File: config.mk
export PLATFORM = asap7
export DESIGN_NAME = controlador_tx_encoder
export DESIGN_NICKNAME = d
export VERILOG_FILES = /design/src/rtl/controlador_tx_encoder.sv
export SDC_FILE = /design/constraint.sdc
export NUM_CORES = 1
export LEC_CHECK = 0
export ABC_AREA = 1
export BUFFER_PORTS_ARGS = -buffer_cell BUFx4_ASAP7_75t_R
export CORE_MARGIN = 2
export CORE_UTILIZATION = 35
export CORNER = BC
export CTS_CLUSTER_SIZE = 10
export DETAILED_ROUTE_END_ITERATION = 10
export PLACE_DENSITY_LB_ADDON = 0.08
export SYNTH_ARGS = -nofsm -noshare
export SYNTH_HDL_FRONTEND = slang
export SYNTH_SLANG_ARGS = --single-unit
export TNS_END_PERCENT = 20
File: constraint.sdc
# times in ps, capacitances in fF
create_clock -name clk -period 240 [get_ports clk]
set_input_delay 12 -clock clk [delete_from_list [all_inputs] [get_ports clk]]
set_output_delay 12 -clock clk [all_outputs]
set_load 1 [all_outputs]
File: src/rtl/controlador_tx_encoder.sv
// Transmit sequencer ahead of the 8b/10b encoder: buffers producer bytes and frames them as SOF/data/EOF with K28.5 fill.
// Outputs registered (SOF one edge after the IDLE decision); producer stalls on datos_listo=0 when the FIFO is full.
module controlador_tx_encoder #(
    parameter int PROFUNDIDAD = 4,
    parameter int N_SYNC      = 4,
    parameter int N_IDLE_MIN  = 2
) (
    input  logic       clk,
    input  logic       rst,
    input  logic [7:0] datos_in,
    input  logic       datos_ultimo,
    input  logic       datos_valido,
    output logic       datos_listo,
    input  logic       habilitar,
    output logic [7:0] entradas,
    output logic       K,
    output logic       enb,
    output logic       ocupado,
    output logic       error_sub
);

    localparam int PW = (PROFUNDIDAD > 1) ? $clog2(PROFUNDIDAD) : 1;
    localparam int CW = PW + 1;
    localparam int SW = $clog2(N_SYNC + 2);
    localparam int GW = $clog2(N_IDLE_MIN + 2);
    localparam logic [GW-1:0] GAP_MIN = GW'(N_IDLE_MIN);
    localparam logic [GW-1:0] GAP_MAX = '1;
    localparam logic [7:0]    K28_5   = 8'hBC;
    localparam logic [7:0]    K27_7   = 8'hFB;
    localparam logic [7:0]    K29_7   = 8'hFD;

    typedef enum logic [2:0] {
        ST_SYNC, ST_IDLE, ST_SOF, ST_DATOS, ST_EOF
    } estado_t;

    // state_q names what is on the outputs this cycle, not what is being decided
    estado_t         state_q, state_d;
    logic [SW-1:0]   sync_q, sync_d;
    logic [GW-1:0]   gap_q, gap_d;
    logic            last_q, last_d;

    logic [8:0]      mem_q [PROFUNDIDAD];
    logic [PW-1:0]   wr_ptr_q, rd_ptr_q;
    logic [CW-1:0]   cnt_q, cnt_d;
    logic            push, pop, vacio;
    logic [8:0]      cabeza;

    logic [7:0]      dat_q, dat_d;
    logic            k_q, k_d, ocup_q, ocup_d, err_q, err_d, enb_q, listo_q, listo_d;

    assign push   = datos_valido & listo_q;
    assign vacio  = (cnt_q == '0);
    assign cabeza = mem_q[rd_ptr_q];

    always_comb begin
        cnt_d = cnt_q;
        if (push && !pop) begin
            cnt_d = cnt_q + CW'(1);
        end else if (!push && pop) begin
            cnt_d = cnt_q - CW'(1);
        end
        listo_d = (cnt_d != CW'(PROFUNDIDAD));
    end

    always_comb begin
        state_d = state_q;
        sync_d  = sync_q;
        gap_d   = gap_q;
        last_d  = 1'b0;
        pop     = 1'b0;
        dat_d   = K28_5;
        k_d     = 1'b1;
        ocup_d  = 1'b0;
        err_d   = 1'b0;

        case (state_q)
            ST_SYNC: begin
                if (sync_q == SW'(N_SYNC)) state_d = ST_IDLE;
                else                       sync_d  = sync_q + SW'(1);
            end
            ST_IDLE:  if (habilitar && !vacio && gap_q >= GAP_MIN) state_d = ST_SOF;
            ST_SOF:   state_d = ST_DATOS;
            ST_DATOS: if (last_q) state_d = ST_EOF;
            ST_EOF:   state_d = ST_IDLE;
            default:  state_d = ST_SYNC;
        endcase

        // outputs and side effects belong to the cycle being entered
        case (state_d)
            ST_SYNC: gap_d = GAP_MIN;
            ST_IDLE: if (gap_q != GAP_MAX) gap_d = gap_q + GW'(1);
            ST_SOF: begin
                dat_d  = K27_7;
                ocup_d = 1'b1;
            end
            ST_DATOS: begin
                ocup_d = 1'b1;
                if (!vacio) begin
                    pop    = 1'b1;
                    dat_d  = cabeza[7:0];
                    k_d    = 1'b0;
                    last_d = cabeza[8];
                end else begin
                    err_d  = 1'b1;
                end
            end
            ST_EOF: begin
                dat_d  = K29_7;
                ocup_d = 1'b1;
                gap_d  = '0;
            end
            default: gap_d = gap_q;
        endcase
    end

    always_ff @(posedge clk) begin
        if (push) mem_q[wr_ptr_q] <= {datos_ultimo, datos_in};
    end

    always_ff @(posedge clk or negedge rst) begin
        if (!rst) begin
            state_q  <= ST_SYNC;
            sync_q   <= '0;
            gap_q    <= GAP_MIN;
            last_q   <= 1'b0;
            wr_ptr_q <= '0;
            rd_ptr_q <= '0;
            cnt_q    <= '0;
            dat_q    <= K28_5;
            k_q      <= 1'b1;
            ocup_q   <= 1'b0;
            err_q    <= 1'b0;
            enb_q    <= 1'b0;
            listo_q  <= 1'b0;
        end else begin
            state_q  <= state_d;
            sync_q   <= sync_d;
            gap_q    <= gap_d;
            last_q   <= last_d;
            if (push) wr_ptr_q <= wr_ptr_q + PW'(1);
            if (pop)  rd_ptr_q <= rd_ptr_q + PW'(1);
            cnt_q    <= cnt_d;
            dat_q    <= dat_d;
            k_q      <= k_d;
            ocup_q   <= ocup_d;
            err_q    <= err_d;
            enb_q    <= 1'b1;
            listo_q  <= listo_d;
        end
    end

    assign entradas    = dat_q;
    assign K           = k_q;
    assign enb         = enb_q;
    assign ocupado     = ocup_q;
    assign error_sub   = err_q;
    assign datos_listo = listo_q;

endmodule

Yosys cells after proc, flatten, opt, wreduce, memory -nomap -nowiden:

Memories as Yosys holds them, arrays and structs flattened.
Cells that the tools add are included.

* memories: 1
* flip-flop bits (word level): 29
* word-level logic and storage cells: 69
* bits in writable memories: 36

* multiplexer cells: 20
* add/subtract/negate cells: 6
* bitwise operators: 2
* reduce and logical (&&, ||, !) cells: 14
* equal/unequal tests: 12
* order comparisons: 1

Memories
* mem_q: words 4, width 9, read ports 1, clocked after Yosys merged registers in 0, write ports 1, line 42 `logic [8:0] mem_q [PROFUNDIDAD];`

Operator list (count)
* $pmux 8 s3: 1
* $mux 3: 5
* $pmux 3 s5: 1
* $eq 3x2->1 const B: 4
* $mux 1: 10
* $eq 3x3->1 const B: 3
* $logic_not 3->1: 3
* $mux 8: 1
* $add 2x1->2 const B: 3
* $add 3x1->3 const B: 2
* $eq 3x1->1 const B: 2
* $pmux 2 s3: 1
* $logic_and 1x1->1: 4
* $ne 2x2->1 const B: 2
* $reduce_and 2->1: 2
* $logic_not 1->1: 3
* $ne 3x3->1 const B: 1
* $reduce_bool 3->1: 1
* $reduce_or 3->1: 1
* $sub 3x1->3 const B: 1
* $ge 2x2->1 const B: 1
* $mux 2: 1
* $and 1x1->1: 1
* $not 1->1: 1

Logic depth before layout (Yosys ltp):

Gate-level depths: netlist (run 1).

* depth after elaboration: 12
* gate-level depth with buffers: 9
* depth with buffers taken out: 8

Worst setup path before layout (run 1):

No wires, ideal clock.

* path kind: register to register
* start point: reg cnt_q[1]
* end point: reg listo_q, in the netlist datos_listo
* required time: 225.1 ps
* cell stages (with the launch flop): 8
* arrival time: 173.0 ps
* library setup time: 14.9 ps
* setup slack: 52.1 ps
* buffers on the path: 0
* clock period less this slack: 187.9 ps
* cell sequence: DFFASRHQNx1 > NAND3x2 > INVx2 > OAI21x1 > NAND2x1 > NAND2x1 > XNOR2x2 > NAND2x2

* longest elaborated chain between the ends: 12
* elaborated cells between the ends (all ways): 17
* those cells by class: add/sub (2); eq/ne (2); mux (6); reduce/logical (7)

Ends and longest elaborated chain
* from (decl): line 44 `logic [CW-1:0] cnt_q, cnt_d;`
* from (signal assigned): line 142 `cnt_q <= cnt_d;`
* $logic_not 3->1: line 52 `assign vacio = (cnt_q == '0);`
* $logic_not 1->1
* $logic_and 1x1->1 (2 in a row): line 81 `ST_IDLE: if (habilitar && !vacio && gap_q >= GAP_MIN) state_d = ST_SOF;`
* $mux 3: line 81
* $pmux 3 s5: line 76 `case (state_q)`
* $eq 3x2->1: line 89 `case (state_d)`
* $mux 1: line 89
* $logic_and 1x1->1 or $logic_not 1->1 (tied branches): line 59, 57
* $mux 3 or $logic_and 1x1->1 (tied branches): line 59, 57
* $mux 3 *: line 57 `if (push && !pop) begin`
* $ne 3x3->1 *: line 62 `listo_d = (cnt_d != CW'(PROFUNDIDAD));`
* net listo_d: line 49 `logic k_q, k_d, ocup_q, ocup_d, err_q, err_d, enb_q, listo_q, listo_d;`
* to (signal assigned): line 148 `listo_q <= listo_d;`
* to (decl): line 49

Mark *: on every way through the listed nets, which the timed path passes. The rest lies on a longest branch.
A chain may end at the register's enable or synchronous reset.

Final worst setup path (run 1):

* start point: reg state_q[2]
* end point: reg listo_q, in the netlist datos_listo

* longest elaborated chain between the ends: 8
* elaborated cells between the ends (all ways): 17
* those cells by class: eq/ne (6); mux (7); reduce/logical (4)

Ends and longest elaborated chain
* from (decl): line 37 `estado_t state_q, state_d;`
* from (signal assigned): line 136 `state_q <= state_d;`
* $eq 3x3->1, or another cell as far along: line 76
* $pmux 3 s5 *: line 76
* $eq 3x2->1 *: line 89
* $mux 1 *: line 89
* $logic_and 1x1->1 or $logic_not 1->1 (tied branches): line 59, 57
* $mux 3 or $logic_and 1x1->1 (tied branches): line 59, 57
* $mux 3 *: line 57
* $ne 3x3->1 *: line 62
* net listo_d: line 49

Marked as above.

==> impl_metrics.ini, run 1 <==
[yosys]
synth_warnings = 1
synthTopCellsByArea = DFFASRHQNx1, DFFHQNx1, AO21x1
synthesis.instances = 323
top_cell_type_s_share_of_synthesized_area_pct = 24.1
synth_area_um2 = 45.7
synth_largest_area_cell = DFFASRHQNx1
synth_sequential_area_ratio_pct = 47.1
synth_seq_cells = 65
postSynthAreaPerCell_um2 = 0.141
synth.distinct_cells = 30

[placement]
place.detailed.hpwl_um = 558
dp_worst_setup_slack_ps = 40.2
post_dp_cell_area_um2 = 51.0
port_buffers = 25
final_wtd_congestion = 0.520

[timing]
max_clock_freq_ghz = 4.94
period_utilization_pct = 84.4
slew_viol_final = 0
finalHoldViolations = 0
whs_ps = 6.10
slew-limit-headroom_pct = 66.8
layout_min_cycle_time_ps = 203
finClkSkew_ps = 2.39
grt_setup_unrepaired = false
setup_viol_count_final = 0
setup_slack_ps = 37.4
worst_slew_pin_slew_ps = 106
fin_setup_tns_ps = 0

[grt]
maximum_number_of_pins_on_one_net_before_global_route_repair = 30
grt_pass1_wl_um = 1340
grt_pass1_vias = 2639
grt_residual_overflow = 0
grt.total_usage_pct = 4.44

[route]
num_vias = 2762
detail_route.vias_per_cell = 5.64
antenna_left = 0
drtPass1Iterations = 3
routedWlPerCell_um = 1.64
wirelength_um = 802
drt_first_iter_violations = 53
route.detailed.drc = 0

[clock_network]
clock_tree_from_tritoncts = done
clock_sink_count = 65
numCtsBuffers = 9
clkSlewWorstSetupHoldPaths_ps = 16
cts-root-buf = BUFx4
clock_tree.htree_level_count = 3
cts_resized = 0
insertion_delay_to_the_later_sink_of_the_worst_skew_pair_ps = 46
largest_buffer_count_on_any_clock_path = 2

[worst_hold_path]
worst_hold_path_type = in2reg

[power_and_ir_drop]
leakage_power_figure_nw = 28.6
sequentialPowerShare_pct = 37.8
clkPwrFrac_pct = 11.7
pwr_density_cell_nw_per_um2 = 43800
power_mw = 2.37
switching_power_mw = 0.913
switching_share_pct = 38.6
maximum_vdd_drop_uv = 7000
intPower_mw = 1.45
combinationalPowerShare_pct = 50.5

[critical_path]
timing_worst_setup_path_type = reg2reg
crit_path_end_kind = flip-flop
worstSetupStartpointType = flip-flop
required_ps = 273
crit_fanout = 12
timing.critical_path.arrival_ps = 235

[floorplan]
dieArea_um2 = 238
die-height_um = 15.4
initial_utilization_pct = 36.4
top_level_ports = 26
die-width_um = 15.4
core.rowCount = 41
core_area_um2 = 126

[layout]
finalInstanceArea_um2 = 54.0
layout-drive-gt1-share_pct = 31.4
layout.cells.most_common = AO21x1
finalNetCount = 416
area_delta_synth_final_pct = 18.4
antenna_cells_inserted = 0
mostFrequentLayoutCells = AO21x1, INVx1, DFFHQNx1

[status]
outcome = complete, no violations

[run]
maxCapViolations = 0
==> worst max-delay path: stages, from the launching register on <==
cell         delay [ps]
DFFASRHQNx1          63
NAND2x2              27
NOR2x2               15
NAND2x2              11
BUFx3                24
AOI21x1              11
AOI21x1              16
NOR2x2               13
NAND2x2               7
==> per-layer routing <==
layer  share of wire [%]  GRT usage (%)  wire length (um)  up-vias
M4                   3.5           1.51                28       30
M1                     -              -                 -     1152
M6                     0              0                 0        0
M7                     0              0                 0        -
M2                    48           10.1               384     1513
M3                    45           8.13               360       67
M5                   3.5           2.01                28        0
==> area by class of cell <==
type	count	area (um^2)
tie cells	30	1.31
clock buffers	13	1.33
flip-flops and latches	65	21.5
repair buffers	54	4.78
inverters	45	2.17
multi-input cells	198	20.4
clock inverters	3	0.190
fillers	664	71.5
well taps	82	2.39
==> what timing repair did <==
action                                  in CTS  in global routing
endpoints found under the setup margin       0                  0
hold endpoints to repair                    66                  0
hold buffers                                21                  0
setup buffers                                0                  0
==> sequential cells by signal, indices dropped and copies added (netlist names) <==
name,count
K,1
cnt_q,3
datos_listo,1
enb,1
entradas,8
error_sub,1
gap_q,2
last_q,1
mem_q,36
ocupado,1
rd_ptr_q,2
state_q,3
sync_q,3
wr_ptr_q,2
==> synthesized netlist by cell type <==
master / count
AO21x1: 54
DFFHQNx1: 36
INVx1: 36
NOR2x1: 33
NAND2x1: 31
DFFASRHQNx1: 29
OA21x2: 19
AOI21x1: 10
NAND2x2: 10
OAI21x1: 10
XOR2x2: 8
BUFx2: 6
INVx2: 5
NOR2x2: 5
AND3x1: 4
BUFx4f: 3
BUFx6f: 3
INVx3: 3
NAND3x1: 3
AND2x2: 2
OA211x2: 2
OR4x1: 2
XNOR2x2: 2
BUFx12f: 1
BUFx3: 1
INVx4: 1
NAND3x2: 1
NOR3x1: 1
OR2x2: 1
TIEHIx1: 1
==> per-stage QoR <==
stage                     utilization, %  cells
after floorplan                        -    352
after global placement              40.6    453
after detailed placement            40.6    453
after CTS                           43.0    490
after global routing                43.0    490
final                               43.0    490
==> power by group through the flow <==
stage | Clock, mW | Combinational (mW) | Sequential, mW
2_1_floorplan | 0 | 1.09 | 0.885
3_3_place_gp | 0 | 1.19 | 0.910
3_5_place_dp | 0 | 1.20 | 0.909
4_1_cts | 0.283 | 1.21 | 0.896
5_1_grt | 0.298 | 1.27 | 0.907
6_report | 0.277 | 1.19 | 0.894
==> logic make-up (layout without fill, tap and decap cells) <==
| logic type | after synthesis | after routing | synth area share (%) |
|---|---|---|---|
| compound gates | 95 | 95 | 20.2 |
| xor+xnor | 10 | 10 | 3.51 |
| other cells | 1 | 30 | 0.0958 |
| simple gates | 93 | 93 | 20.9 |
| buf+inv | 59 | 115 | 8.21 |
| flops | 65 | 65 | 47.1 |
==> worst paths after layout <==
path	start	to	slack (ps)	cells past startpoint
min in group asynchronous	rst	enb	9	3
max in group asynchronous	rst	entradas[7]	180	3
max reg2reg	state_q[2]	datos_listo	37	8
min reg2reg	mem_q[3][1]	mem_q[3][1]	45	2
min	datos_in[5]	mem_q[3][5]	6	4
max	state_q[2]	datos_listo	37	8
(Power assumes the default switching activity.)
==> inputs of run 2 (changes only) <==
==> constraint.sdc (replaced) <==
# times in ps, capacitances in fF
create_clock -name clk -period 210 [get_ports clk]
set_input_delay 10.5 -clock clk [delete_from_list [all_inputs] [get_ports clk]]
set_output_delay 10.5 -clock clk [all_outputs]
set_load 1 [all_outputs]
==> run 2 against run 1 <==
Net effect: register-to-register slack worse by 22 ps; sequential share of layout area fell by 0.25 points; total power is 17% higher; cell count is the same; clock skew rose by 0.87 ps; worst hold slack got worse by 1.5 ps; combinational power is 16% higher; die area unchanged; wire length increased by 1.5%.
==> impl_metrics.ini, run 2 (same netlist as run 1, synthesis figures left out) <==
[status]
outcome = complete, no violations

[critical_path]
worstSetupStartpointType = flip-flop
r2r_slack_ps = 16
required_ps = 244
path_cells = NAND2x2 -> NOR2x2 -> NAND2x2 -> BUFx3 -> NOR2x1 -> XOR2x2
timing_worst_setup_path_type = reg2reg
path_buf_inv = 1
path_common_cell = NAND2x2
crit-reg2reg-capture = rd_ptr_q[1]
worst_r2r_path_depth = 6
critical_path_cell_count = 6
critical-path-slowest-cell = DFFASRHQNx1
crit_path_end_kind = flip-flop
endpoint_of_the_worst_setup_timing_path = rd_ptr_q[1]
cpLargestDelayFamily = simple AND/OR/NAND/NOR gates
rr_startpoint = state_q[2]
crit_path_max_incr_delay_ps = 63
timing.critical_path.arrival_ps = 228
critPathLaunch = state_q[2]
crit_fanout = 11

[power_and_ir_drop]
leakage_power_figure_nw = 29.0
intPower_mw = 1.72
sequentialPowerShare_pct = 36.7
combinationalPowerShare_pct = 50.1
switching_share_pct = 37.9
pwr_density_cell_nw_per_um2 = 50800
switching_power_mw = 1.05
clkPwrFrac_pct = 13.2
maximum_vdd_drop_uv = 8640

[timing]
fin_setup_tns_ps = 0
worst_slew_pin_slew_ps = 104
setup_viol_count_final = 0
period_utilization_pct = 92.5
whs_ps = 4.61
grt_setup_unrepaired = false
finClkSkew_ps = 3.26
layout_min_cycle_time_ps = 194
setup_slack_ps = 15.8
slew_viol_final = 0
slew-limit-headroom_pct = 67.4
max_clock_freq_ghz = 5.15
finalHoldViolations = 0

[route]
detail_route.vias_per_cell = 5.70
routedWlPerCell_um = 1.66
drtPass1Iterations = 2
drt_first_iter_violations = 44
routed-wl-m3_um = 370
antenna_left = 0
m2_length_um = 382
num_vias = 2795
wirelength_um = 814
route.detailed.drc = 0
m4_length_um = 33

[grt]
grt.total_usage_pct = 4.44
grt_residual_overflow = 0
grt_pass1_wl_um = 1340
maximum_number_of_pins_on_one_net_before_global_route_repair = 30
grt_pass1_vias = 2682

[floorplan]
top_level_ports = 26
die-width_um = 15.4
initial_utilization_pct = 36.4
core_area_um2 = 126
die-height_um = 15.4
core.rowCount = 41
dieArea_um2 = 238

[placement]
final_wtd_congestion = 0.526
place.detailed.hpwl_um = 550
dp_worst_setup_slack_ps = 18.0
port_buffers = 25

[layout]
top_register = mem_q
area_delta_synth_final_pct = 19.1
multiInputGateArea_um2 = 20.4
largest_register_ff_count = 36
mostFrequentLayoutCells = AO21x1, INVx1, DFFHQNx1
layout.cells.most_common = AO21x1
antenna_cells_inserted = 0
sequential_cell_area_um2 = 21.5
layout-drive-gt1-share_pct = 31.6
finalNetCount = 417
fillerInstances = 649

[clock_network]
numCtsBuffers = 9
clock_tree.htree_level_count = 3
clock_tree_from_tritoncts = done
postCtsSetupRepairBufs = 0
largest_buffer_count_on_any_clock_path = 2
clkSlewWorstSetupHoldPaths_ps = 15
insertion_delay_to_the_later_sink_of_the_worst_skew_pair_ps = 47
cts-root-buf = BUFx4
cts_resized = 0
clock_sink_count = 65

[worst_hold_path]
min-delay-start = datos_in[5]
min_delay_path_depth = 4
worst_hold_path_type = in2reg

[run]
maxCapViolations = 0
run 2: changes by cell type in the layout (fill, tap and decap cells not counted), sizes merged:
cell	delta
INV	-2
BUF	+2
run 2: repair_timing:
item                       in CTS  in global routing
setup endpoints to repair       0                  0
hold buffers                   21                  0
hold endpoints to repair       66                  0
run 2: worst min path at each step:
stage | endpoint | slack (ps)
after floorplan | K | -15
after global placement | enb | 23
after detailed placement | enb | 22
after CTS | mem_q[3][5] | 3
after global routing | mem_q[3][5] | 1
final | mem_q[3][5] | 5
run 2: final cells by class:
type                       instances  share of cell area (%)
tap                               82                    4.40
multi-input combinational        198                    37.5
clock buffer                      14                    3.11
tie                               30                    2.41
inverter                          45                    4.00
timing repair buffer              55                    8.96
sequential                        65                    39.5
clock inverter                     1                   0.134
run 2: power groups by stage:
stage	Sequential, mW	Combinational, mW	Clock (mW)
finish	1.01	1.38	0.365
global route	1.03	1.46	0.389
CTS	1.02	1.40	0.372
detailed placement	1.03	1.39	0
global placement	1.03	1.38	0
floorplan	1.01	1.25	0
run 2: per-stage QoR:
| stage | util [%] | area (um^2) | total power, mW | instances |
|---|---|---|---|---|
| 2_1_floorplan | - | 46.9 | 2.26 | 352 |
| 3_3_place_gp | 40.7 | 51.1 | 2.41 | 454 |
| 3_5_place_dp | 40.7 | 51.1 | 2.42 | 454 |
| 4_1_cts | 43.3 | 54.4 | 2.79 | 490 |
| 5_1_grt | 43.3 | 54.4 | 2.88 | 490 |
| 6_report | 43.3 | 54.4 | 2.76 | 490 |
run 2: tightest hold or removal path, delay by kind of cell:
kind	cells	cell delay [ps]
compound gates	1	13
buf+inv	2	28
simple gates	1	12
run 2: routing by layer:
layer / share of wire, % / track usage, % / vias up
M5: 3.6 / 2.12 / 0
M4: 4.1 / 1.41 / 26
M1: - / - / 1152
M6: 0 / 0 / 0
M3: 45 / 7.94 / 86
M7: 0 / 0 / -
M2: 47 / 10.4 / 1531
==> inputs of run 3 (changes only) <==
--- a/config.mk
+++ b/config.mk
@@ -10,6 +10,7 @@
 export CORE_MARGIN = 2
 export CORE_UTILIZATION = 35
 export CORNER = BC
+export CTS_BUF_LIST = BUFx4_ASAP7_75t_R BUFx8_ASAP7_75t_R
 export CTS_CLUSTER_SIZE = 10
 export DETAILED_ROUTE_END_ITERATION = 10
 export PLACE_DENSITY_LB_ADDON = 0.08
==> run 3 against run 2 <==
Net effect: flip-flop and latch count did not move; critical endpoint unchanged; clock power fell by 19%; wire length rose by 0.37%; final area fell by 0.78%; largest power group unchanged.
==> impl_metrics.ini, run 3 (same netlist as run 1, synthesis figures left out) <==
[status]
outcome = complete, no violations

[layout]
final_util_pct = 43.0
antenna_cells_inserted = 0
final_cell_count_no_fill = 490
area_delta_synth_final_pct = 18.2
mostFrequentLayoutCells = AO21x1, INVx1, DFFHQNx1
finalInstanceArea_um2 = 53.9
layout-drive-gt1-share_pct = 31.6
fillerInstances = 653
layout.cells.most_common = AO21x1
largest_register_ff_count = 36
finalNetCount = 417
top_register = mem_q

[clock_network]
cts-root-buf = BUFx4
numCtsBuffers = 9
postCtsSetupRepairBufs = 0
clock_tree.htree_level_count = 3
clock_sink_count = 65
largest_buffer_count_on_any_clock_path = 2
cts_resized = 0
clkSlewWorstSetupHoldPaths_ps = 15
clock_tree_from_tritoncts = done
insertion_delay_to_the_later_sink_of_the_worst_skew_pair_ps = 46

[grt]
grt.total_usage_pct = 4.43
grt_pass1_vias = 2689
grt_residual_overflow = 0
grt_pass1_wl_um = 1340
maximum_number_of_pins_on_one_net_before_global_route_repair = 30

[critical_path]
path_buf_inv = 1
crit_path_max_incr_delay_ps = 63
cpLargestDelayFamily = simple AND/OR/NAND/NOR gates
timing.critical_path.arrival_ps = 227
path_cells = NAND2x2 -> NOR2x2 -> NAND2x2 -> BUFx3 -> NOR2x1 -> XOR2x2
path_common_cell = NAND2x2
timing_worst_setup_path_type = reg2reg
crit_path_end_kind = flip-flop
required_ps = 243
critical-path-slowest-cell = DFFASRHQNx1
worstSetupStartpointType = flip-flop
crit_fanout = 11

[route]
num_vias = 2784
detail_route.vias_per_cell = 5.68
route.detailed.drc = 0
antenna_left = 0
drt_first_iter_violations = 26
drtPass1Iterations = 2
wirelength_um = 817
routedWlPerCell_um = 1.67

[floorplan]
dieArea_um2 = 238
top_level_ports = 26
core_area_um2 = 126
die-height_um = 15.4
core.rowCount = 41
initial_utilization_pct = 36.4
die-width_um = 15.4

[placement]
place.detailed.instances = 454
place.detailed.hpwl_um = 550
port_buffers = 25
post_dp_cell_area_um2 = 51.1
final_wtd_congestion = 0.526

[timing]
slew_viol_final = 0
fin_setup_tns_ps = 0
layout_min_cycle_time_ps = 194
finClkSkew_ps = 2.80
period_utilization_pct = 92.5
finalHoldViolations = 0
slew-limit-headroom_pct = 67.3
setup_viol_count_final = 0
grt_setup_unrepaired = false
max_clock_freq_ghz = 5.15
whs_ps = 5.21
worst_slew_pin_slew_ps = 105

[power_and_ir_drop]
pwr_density_cell_nw_per_um2 = 49900
maximum_vdd_drop_uv = 8510
leakage_power_figure_nw = 28.5

[run]
maxCapViolations = 0

[worst_hold_path]
worst_hold_path_type = in2reg
[run 3: cell count changes in the layout (fill, tap and decap cells not counted), sizes merged]
| cell | before | now |
|---|---|---|
| BUF | 69 | 65 |
| INV | 46 | 50 |
[run 3: worst reg2reg max path, delay by kind of cell, from the launching register on]
family | cells | stage delay (ps)
DFF | 1 | 63
xor gates and xnor gates | 1 | 25
and+or+nand+nor | 4 | 70
buffers and inverters | 1 | 24
[run 3: power by group]
| part | internal (mW) | switching, mW |
|---|---|---|
| registers | 0.844 | 0.170 |
| clock network | 0.123 | 0.171 |
| logic | 0.676 | 0.708 |
| total | 1.64 | 1.05 |
[run 3: what timing repair did]
item | CTS | global route
hold buffers | 21 | 0
endpoints found under the setup margin | 0 | 0
endpoints found under the hold margin | 66 | 0
[run 3: area by class of cell]
cell class | count | area (um^2) | share of cell area [%]
clock buffer | 10 | 1.02 | 1.89
clock inverter | 5 | 0.321 | 0.595
inverter | 45 | 2.17 | 4.03
multi-input combinational | 198 | 20.4 | 37.8
sequential | 65 | 21.5 | 39.8
tap | 82 | 2.39 | 4.43
tie | 30 | 1.31 | 2.43
timing repair buffer | 55 | 4.87 | 9.03
[run 3: through the flow]
stage	total power, mW	setup WS, ps
after detailed placement	2.42	18.0
after global placement	2.41	20.3
after CTS	2.72	15.3
final	2.69	15.8
after global routing	2.81	10.4
after floorplan	2.26	22.1
[run 3: per-layer routing]
metal	up-vias	wire length (um)	GRT usage, %
M3	81	372	7.96
M5	0	29	2.13
M2	1528	384	10.3
M1	1152	-	-
M6	0	0	0
M7	-	0	0
M4	23	31	1.37
[run 3: final timing paths]
check	startpoint	endpoint	slack, ps	depth (start not counted)
min in group asynchronous	rst	enb	8	3
max in group asynchronous	rst	entradas[7]	152	3
min reg2reg	mem_q[3][8]	mem_q[3][8]	45	2
max	state_q[2]	rd_ptr_q[1]	16	6
min	datos_in[5]	mem_q[3][5]	5	4
max reg2reg	state_q[2]	rd_ptr_q[1]	16	6
